### config.mk
export PLATFORM = asap7
export DESIGN_NAME = mc_ctrl_flat
export DESIGN_NICKNAME = d
export VERILOG_FILES = /design/src/rtl/mc_ctrl_pkg.sv /design/src/rtl/mc_ctrl_if.sv /design/src/rtl/mc_ctrl_decode.sv /design/src/rtl/mc_ctrl.sv /design/src/flat_wrapper.sv
export SDC_FILE = /design/constraint.sdc
export NUM_CORES = 1
export LEC_CHECK = 0
export BUFFER_PORTS_ARGS = -buffer_cell BUFx2_ASAP7_75t_R
export CAP_MARGIN = 20
export CORE_MARGIN = 2
export CORE_UTILIZATION = 29
export CORNER = BC
export DETAILED_ROUTE_END_ITERATION = 7
export PLACE_DENSITY_LB_ADDON = 0.15
export REMOVE_ABC_BUFFERS = 1
export SLEW_MARGIN = 30
export SYNTH_ARGS = -nofsm -noshare
export SYNTH_HDL_FRONTEND = slang
export SYNTH_SLANG_ARGS = --single-unit
### constraint.sdc
# times in ps, capacitances in fF
create_clock -name clk -period 200 [get_ports clk]
set_input_delay 10 -clock clk [delete_from_list [all_inputs] [get_ports clk]]
set_output_delay 10 -clock clk [all_outputs]
set_load 3 [all_outputs]
### src/rtl/mc_ctrl_pkg.sv
// +--------------------------------------------------------------------------+
// | mips_ctrl_pkg : opcodes, states and control-field codes for mc_ctrl (r1) |
// +--------------------------------------------------------------------------+
`default_nettype none

package mips_ctrl_pkg;

  localparam logic [5:0] OP_RTYPE = 6'b000000;
  localparam logic [5:0] OP_ORI   = 6'b001101;
  localparam logic [5:0] OP_LUI   = 6'b001111;
  localparam logic [5:0] OP_LW    = 6'b100011;
  localparam logic [5:0] OP_SW    = 6'b101011;
  localparam logic [5:0] OP_BEQ   = 6'b000100;
  localparam logic [5:0] OP_J     = 6'b000010;
  localparam logic [5:0] OP_JAL   = 6'b000011;

  localparam logic [5:0] FN_ADDU  = 6'b100001;
  localparam logic [5:0] FN_SUBU  = 6'b100011;
  localparam logic [5:0] FN_JR    = 6'b001000;

  typedef enum logic [3:0] {
    S_FETCH = 4'd0,  S_DCD   = 4'd1,  S_EXE_R = 4'd2,  S_EXE_I = 4'd3,
    S_MA    = 4'd4,  S_MR    = 4'd5,  S_MW    = 4'd6,  S_WB_R  = 4'd7,
    S_WB_I  = 4'd8,  S_WB_LW = 4'd9,  S_BR    = 4'd10, S_JMP   = 4'd11
  } state_t;

  localparam logic [1:0] NPC_PLUS4 = 2'b00;
  localparam logic [1:0] NPC_BEQ   = 2'b01;
  localparam logic [1:0] NPC_JUMP  = 2'b10;
  localparam logic [1:0] NPC_JR    = 2'b11;

  localparam logic [1:0] WA_RT = 2'b00;
  localparam logic [1:0] WA_RD = 2'b01;
  localparam logic [1:0] WA_RA = 2'b10;

  localparam logic [1:0] WD_ALU = 2'b00;
  localparam logic [1:0] WD_MEM = 2'b01;
  localparam logic [1:0] WD_PC4 = 2'b10;

  localparam logic [1:0] EXT_ZERO = 2'b00;
  localparam logic [1:0] EXT_SIGN = 2'b01;
  localparam logic [1:0] EXT_LUI  = 2'b10;

  localparam logic [1:0] ALU_ADD = 2'b00;
  localparam logic [1:0] ALU_SUB = 2'b01;
  localparam logic [1:0] ALU_OR  = 2'b10;

  typedef struct packed {
    logic rtype_add;
    logic rtype_sub;
    logic jr;
    logic ori;
    logic lui;
    logic lw;
    logic sw;
    logic beq;
    logic j;
    logic jal;
    logic illegal;
  } insn_cls_t;

endpackage

`default_nettype wire

### src/rtl/mc_ctrl_if.sv
// +--------------------------------------------------------------------------+
// | mc_ctrl_if : IR fields, datapath flags and control outputs (r1)          |
// +--------------------------------------------------------------------------+
`default_nettype none

interface mc_ctrl_if;
  logic [5:0] op;
  logic [5:0] funct;
  logic       zero;
  logic       dm_rdy;
  logic       pc_we;
  logic [1:0] npc_sel;
  logic       ir_we;
  logic       rf_we;
  logic [1:0] rf_wa_sel;
  logic [1:0] rf_wd_sel;
  logic [1:0] ext_op;
  logic       alu_src;
  logic [1:0] alu_op;
  logic       dm_re;
  logic       dm_we;
  logic       illegal;
  logic [3:0] state;

  modport master (
    input  op, funct, zero, dm_rdy,
    output pc_we, npc_sel, ir_we, rf_we, rf_wa_sel, rf_wd_sel,
           ext_op, alu_src, alu_op, dm_re, dm_we, illegal, state
  );

  modport slave (
    output op, funct, zero, dm_rdy,
    input  pc_we, npc_sel, ir_we, rf_we, rf_wa_sel, rf_wd_sel,
           ext_op, alu_src, alu_op, dm_re, dm_we, illegal, state
  );
endinterface

`default_nettype wire

### src/rtl/mc_ctrl_decode.sv
// +--------------------------------------------------------------------------+
// | mc_decode : op/funct to one-hot instruction class (r1)                   |
// +--------------------------------------------------------------------------+
`default_nettype none

module mc_decode
  import mips_ctrl_pkg::*;
(
  input  wire logic [5:0] op,
  input  wire logic [5:0] funct,
  output insn_cls_t       cls
);

  always_comb begin
    cls = '0;
    case (op)
      OP_RTYPE: begin
        case (funct)
          FN_ADDU: cls.rtype_add = 1'b1;
          FN_SUBU: cls.rtype_sub = 1'b1;
          FN_JR:   cls.jr        = 1'b1;
          default: cls.illegal   = 1'b1;
        endcase
      end
      OP_ORI:  cls.ori     = 1'b1;
      OP_LUI:  cls.lui     = 1'b1;
      OP_LW:   cls.lw      = 1'b1;
      OP_SW:   cls.sw      = 1'b1;
      OP_BEQ:  cls.beq     = 1'b1;
      OP_J:    cls.j       = 1'b1;
      OP_JAL:  cls.jal     = 1'b1;
      default: cls.illegal = 1'b1;
    endcase
  end

endmodule

`default_nettype wire

### src/rtl/mc_ctrl.sv
// +--------------------------------------------------------------------------+
// | mc_ctrl : multi-cycle MIPS control FSM, one PC write per instruction (r1)|
// +--------------------------------------------------------------------------+
`default_nettype none

module mc_ctrl
  import mips_ctrl_pkg::*;
(
  input  wire logic   clk,
  input  wire logic   rst,
  mc_ctrl_if.master   bus
);

  state_t    cur_state;
  state_t    nxt_state;
  insn_cls_t cls;

  logic       pc_we, ir_we, rf_we, alu_src, dm_re, dm_we, illegal;
  logic [1:0] npc_sel, rf_wa_sel, rf_wd_sel, ext_op, alu_op;

  // Branch outcome is resolved in the next-PC unit, not here.
  wire unused_zero = bus.zero;

  mc_decode u_decode (
    .op    (bus.op),
    .funct (bus.funct),
    .cls   (cls)
  );

  always_ff @(posedge clk) begin
    if (rst) cur_state <= S_FETCH;
    else     cur_state <= nxt_state;
  end

  always_comb begin
    nxt_state = S_FETCH;
    case (cur_state)
      S_FETCH: nxt_state = S_DCD;
      S_DCD: begin
        if (cls.rtype_add || cls.rtype_sub)  nxt_state = S_EXE_R;
        else if (cls.ori || cls.lui)         nxt_state = S_EXE_I;
        else if (cls.lw || cls.sw)           nxt_state = S_MA;
        else if (cls.beq)                    nxt_state = S_BR;
        else if (cls.j || cls.jal || cls.jr) nxt_state = S_JMP;
        else                                 nxt_state = S_FETCH;
      end
      S_EXE_R: nxt_state = S_WB_R;
      S_EXE_I: nxt_state = S_WB_I;
      S_MA:    nxt_state = cls.lw ? S_MR : S_MW;
      S_MR:    nxt_state = bus.dm_rdy ? S_WB_LW : S_MR;
      S_MW:    nxt_state = bus.dm_rdy ? S_FETCH : S_MW;
      default: nxt_state = S_FETCH;
    endcase
  end

  always_comb begin
    pc_we = 1'b0;  ir_we = 1'b0;  rf_we = 1'b0;  alu_src = 1'b0;
    dm_re = 1'b0;  dm_we = 1'b0;  illegal = 1'b0;
    npc_sel = NPC_PLUS4;  rf_wa_sel = WA_RT;  rf_wd_sel = WD_ALU;
    ext_op = EXT_ZERO;    alu_op = ALU_ADD;
    case (cur_state)
      S_FETCH: ir_we = 1'b1;
      S_DCD: begin
        illegal = cls.illegal;
        pc_we   = cls.illegal;
      end
      S_EXE_R: alu_op = cls.rtype_sub ? ALU_SUB : ALU_ADD;
      S_WB_R: begin
        rf_we = 1'b1;  rf_wa_sel = WA_RD;  pc_we = 1'b1;
      end
      S_EXE_I, S_WB_I: begin
        alu_src = 1'b1;
        alu_op  = ALU_OR;
        ext_op  = cls.lui ? EXT_LUI : EXT_ZERO;
        if (cur_state == S_WB_I) begin
          rf_we = 1'b1;  pc_we = 1'b1;
        end
      end
      S_MA: begin
        ext_op = EXT_SIGN;  alu_src = 1'b1;
      end
      S_MR: dm_re = 1'b1;
      S_WB_LW: begin
        rf_we = 1'b1;  rf_wd_sel = WD_MEM;  pc_we = 1'b1;
      end
      S_MW: begin
        dm_we = 1'b1;
        pc_we = bus.dm_rdy;
      end
      S_BR: begin
        alu_op = ALU_SUB;  ext_op = EXT_SIGN;  pc_we = 1'b1;  npc_sel = NPC_BEQ;
      end
      S_JMP: begin
        pc_we   = 1'b1;
        npc_sel = cls.jr ? NPC_JR : NPC_JUMP;
        if (cls.jal) begin
          rf_we = 1'b1;  rf_wa_sel = WA_RA;  rf_wd_sel = WD_PC4;
        end
      end
      default: ;
    endcase
    // Reset abandons the instruction: no writes or requests in that cycle.
    if (rst) begin
      pc_we = 1'b0;  ir_we = 1'b0;  rf_we = 1'b0;
      dm_re = 1'b0;  dm_we = 1'b0;  illegal = 1'b0;
    end
  end

  assign bus.pc_we     = pc_we;
  assign bus.npc_sel   = npc_sel;
  assign bus.ir_we     = ir_we;
  assign bus.rf_we     = rf_we;
  assign bus.rf_wa_sel = rf_wa_sel;
  assign bus.rf_wd_sel = rf_wd_sel;
  assign bus.ext_op    = ext_op;
  assign bus.alu_src   = alu_src;
  assign bus.alu_op    = alu_op;
  assign bus.dm_re     = dm_re;
  assign bus.dm_we     = dm_we;
  assign bus.illegal   = illegal;
  assign bus.state     = cur_state;

endmodule

`default_nettype wire

### src/flat_wrapper.sv
// flat-port wrapper written by rule: the top's interface ports become plain ports
module mc_ctrl_flat import mips_ctrl_pkg::*;
  (clk, rst, bus_op, bus_funct, bus_zero, bus_dm_rdy, bus_pc_we, bus_npc_sel, bus_ir_we, bus_rf_we, bus_rf_wa_sel, bus_rf_wd_sel, bus_ext_op, bus_alu_src, bus_alu_op, bus_dm_re, bus_dm_we, bus_illegal, bus_state);
  mc_ctrl_if bus_i ();
  input  wire logic clk;
  input  wire logic rst;
  input wire logic [$bits(bus_i.op)-1:0] bus_op;
  input wire logic [$bits(bus_i.funct)-1:0] bus_funct;
  input wire logic [$bits(bus_i.zero)-1:0] bus_zero;
  input wire logic [$bits(bus_i.dm_rdy)-1:0] bus_dm_rdy;
  output wire logic [$bits(bus_i.pc_we)-1:0] bus_pc_we;
  output wire logic [$bits(bus_i.npc_sel)-1:0] bus_npc_sel;
  output wire logic [$bits(bus_i.ir_we)-1:0] bus_ir_we;
  output wire logic [$bits(bus_i.rf_we)-1:0] bus_rf_we;
  output wire logic [$bits(bus_i.rf_wa_sel)-1:0] bus_rf_wa_sel;
  output wire logic [$bits(bus_i.rf_wd_sel)-1:0] bus_rf_wd_sel;
  output wire logic [$bits(bus_i.ext_op)-1:0] bus_ext_op;
  output wire logic [$bits(bus_i.alu_src)-1:0] bus_alu_src;
  output wire logic [$bits(bus_i.alu_op)-1:0] bus_alu_op;
  output wire logic [$bits(bus_i.dm_re)-1:0] bus_dm_re;
  output wire logic [$bits(bus_i.dm_we)-1:0] bus_dm_we;
  output wire logic [$bits(bus_i.illegal)-1:0] bus_illegal;
  output wire logic [$bits(bus_i.state)-1:0] bus_state;
  assign bus_i.op = bus_op;
  assign bus_i.funct = bus_funct;
  assign bus_i.zero = bus_zero;
  assign bus_i.dm_rdy = bus_dm_rdy;
  assign bus_pc_we = bus_i.pc_we;
  assign bus_npc_sel = bus_i.npc_sel;
  assign bus_ir_we = bus_i.ir_we;
  assign bus_rf_we = bus_i.rf_we;
  assign bus_rf_wa_sel = bus_i.rf_wa_sel;
  assign bus_rf_wd_sel = bus_i.rf_wd_sel;
  assign bus_ext_op = bus_i.ext_op;
  assign bus_alu_src = bus_i.alu_src;
  assign bus_alu_op = bus_i.alu_op;
  assign bus_dm_re = bus_i.dm_re;
  assign bus_dm_we = bus_i.dm_we;
  assign bus_illegal = bus_i.illegal;
  assign bus_state = bus_i.state;
  mc_ctrl u_core (.clk(clk), .rst(rst), .bus(bus_i));
endmodule
==> summary.md <==
| Metric | Value |
|---|---|
| Run status | complete, no violations |
| Drt via density | about 6.1 |
| Antenna Nets Post-Route | 0 |
| PD cells | 9558 nW/um2 |
| Clk_skew | 0.9916 ps |
| WL final | approximately 300 um |
| Routed wl M4 | between 20 and 30 um |
| Utilization after layout | 42.64% |
| Max-slew violations | 0 |
| Root Driver | BUFx2 |
| Max Cap Violations | 0 |
| Area Growth Syn to Fin | 40.34% |
| Yosys reg bits | 4 |
| Critical-path top delay cell | DFFHQNx1 |
| First-pass GRT wire length | between 400 and 500 um |
| Hpwl dp | 259 um |
| Startpoint Class | flop |
| IO Count | 37 |
| Primary FF master, synth | DFFHQNx1 |
| Post-layout total power | roughly 130 uW |
| Synth cell types | 23 |
| Min-delay worst type | primary input to flop |
| M2 Wirelength | approximately 110 um |
| Count leader, synth | AND3x1 |
| Leakage | about 9.8 nW |
| Crit-path max FO | 11 |
| Placed cell count | around 180 |
| Async SR Flop Fraction | 0% |
| Slew headroom | between 80% and 90% |
| Syn avg cell area | roughly 0.1 um2 |
| Starting Density | between 30% and 40% |
| Hold Vio Cnt, Final | 0 |
| Worst VDD drop | 0.004280 V |
| Post-synthesis cell count | 100 |
| Cell mode on critical path | AND3x1 |
| Slew @ Worst Pin | about 34 ps |
| # diodes | 0 |
| Largest net degree at the start of global routing | 13 |
| Worst Setup Path Type | flop to primary output |
| Clk buf depth | 2 |
| Yosys top cell area share | between 10% and 20% |
| Via count | 1096 |
| TritonCTS clock tree | done |
| DR WL/cell | approximately 1.7 um |
| Tcrit/Tclk final | between 90% and 100% |
| Fmax | 5.089 GHz |
| WL M3 | approximately 140 um |
| Num CTS Buffers | 3 |
| WP data arrival | 186 ps |
| Reg2Reg Depth | 5 |
| DIE AREA | between 90 and 100 um2 |
| Worst Setup End Kind | primary output |
| Finished Layout Cells | between 150 and 200 |
| Final setup fails | 0 |
| Largest stage delay on the critical path | between 30 and 40 ps |
| Synth top area cells | AND3x1 (12%), DFFHQNx1 (12%), OA21x2 (9.1%) |
| Drt pass-1 iters | 2 |
| Max reg flops | 4 |
| Die Ht | between 9 and 10 um |
| Worst skew pair latency | around 26 ps |
| CTS H-Tree Depth | 1 |
| Fin nets | between 150 and 200 |
| FF-to-FF End | u_core.bus.state[1] |
| DR DRC count | 0 |
| Sequential fraction of the synthesis area | a little under an eighth |
| Placer congestion estimate | 0.4920 |
| Die width | between 9 and 10 um |
| Layout cell share with drive strength beyond 1 | between 50% and 60% |
| Worst-path clk slew | roughly 7 ps |
| Num rows | 21 |
| Vias in the first global route | 1040 |
| Fin Setup TNS | 0 ps |
| Unrepaired setup endpoints after global routing | yes |
| CP Capture Point | bus_rf_we |
| R2R setup slack | slightly below 40 ps |
| Worst EP required | 190 ps |
| Synth warn | 1 |
| Placeable Area | roughly 33 um2 |
| Critical Path Start | u_core.bus.state[1] |
| GRT Total Usage | about 3.7% |
| Total congestion overflow | 0 |
| Synth cell count leaders | AND3x1 (14), AO21x1 (10), INVx1 (10), OA21x2 (9), AND4x1 (8) |
| PortBufs | 35 |
| Cell chain of the critical path | BUFx3 > NOR2x1 > AND3x1 > AND3x1 > OA21x2 > BUFx2 |
| Num Clock Sinks | 4 |
| Synth area leader | AND3x1 |
| Initial DRC Count | 14 |
| Critical R2R Launch | u_core.bus.state[3] |
| Synthesized area | 10.05 um2 |
| Min Tclk post-route | slightly below 200 ps |
| Hold-fix buffer count after cts | 0 |
==> layer usage <==
layer	share of wire, %	up-vias	track usage, %
M5	8.0	0	2.168
M4	8.6	26	1.639
M6	0	0	0
M1	-	442	-
M7	0	-	0
M3	46	67	7.207
M2	37	561	7.016
==> worst max-delay path, delay by kind of cell (launching register included) <==
family | cells | cell delay (ps)
flops | 1 | 39
buf+inv | 2 | 40
simple gates | 3 | 62
compound gates | 1 | 18
==> metrics by stage <==
step	hold WS (ps)	worst slack [ps]	cell area [um2]
floorplan	20.47	8.256	9.448
global placement	37.08	26.86	13.66
detailed placement	37.20	27.48	13.66
CTS	10.10	1.262	13.89
global route	11.81	-2.231	14.10
finish	9.873	3.507	14.10
==> worst min-delay path by stage <==
stage / depth (start not counted) / endpoint / from / slack, ps
5_1_grt: 3 / u_core.bus.state[1] / rst / 12
3_5_place_dp: 3 / u_core.bus.state[1] / rst / 37
4_1_cts: 3 / u_core.bus.state[1] / rst / 10
6_report: 3 / u_core.bus.state[1] / rst / 10
2_1_floorplan: 2 / u_core.bus.state[0] / rst / 20
3_3_place_gp: 3 / u_core.bus.state[3] / rst / 37
==> repair_timing <==
item,CTS,global route
setup buffers,0,1
resized for setup,1,4
setup endpoints to repair,1,3
pin swaps,0,3
==> placed cells by master (no fill, tap or decap), types with 5 or more instances in the layout <==
cell type  count
AND2x2         5
AND4x1         8
BUFx2         37
NAND2x1        5
NOR2x1         6
INVx1          9
OA21x2         9
AO21x1        10
AND3x1        14
OA211x2        5
BUFx3          5
==> final cells by class <==
type,count,area (um2)
Clock buffer,3,0.2187
Fill cell,199,18.97
Inverter,13,0.6269
Multi-Input combinational cell,77,7.669
Sequential cell,4,1.181
Tap cell,42,1.225
Timing Repair Buffer,41,3.178
==> kinds of logic (layout without fill, tap and decap cells) <==
family,after synthesis,after routing,synth area share (%)
compound gates,28,28,30.04
simple gates,49,49,46.30
flops,4,4,11.61
buf+inv,19,57,12.05
==> report_power, final <==
| part | switching, mW | internal (mW) | total, mW |
|---|---|---|---|
| combinational | 0.0371 | 0.0300 | 0.0671 |
| sequential | 0.00164 | 0.0335 | 0.0351 |
| clock | 0.0128 | 0.0197 | 0.0326 |
| total | 0.0516 | 0.0832 | 0.135 |
No activity file was read; power rests on OpenSTA's default activity.
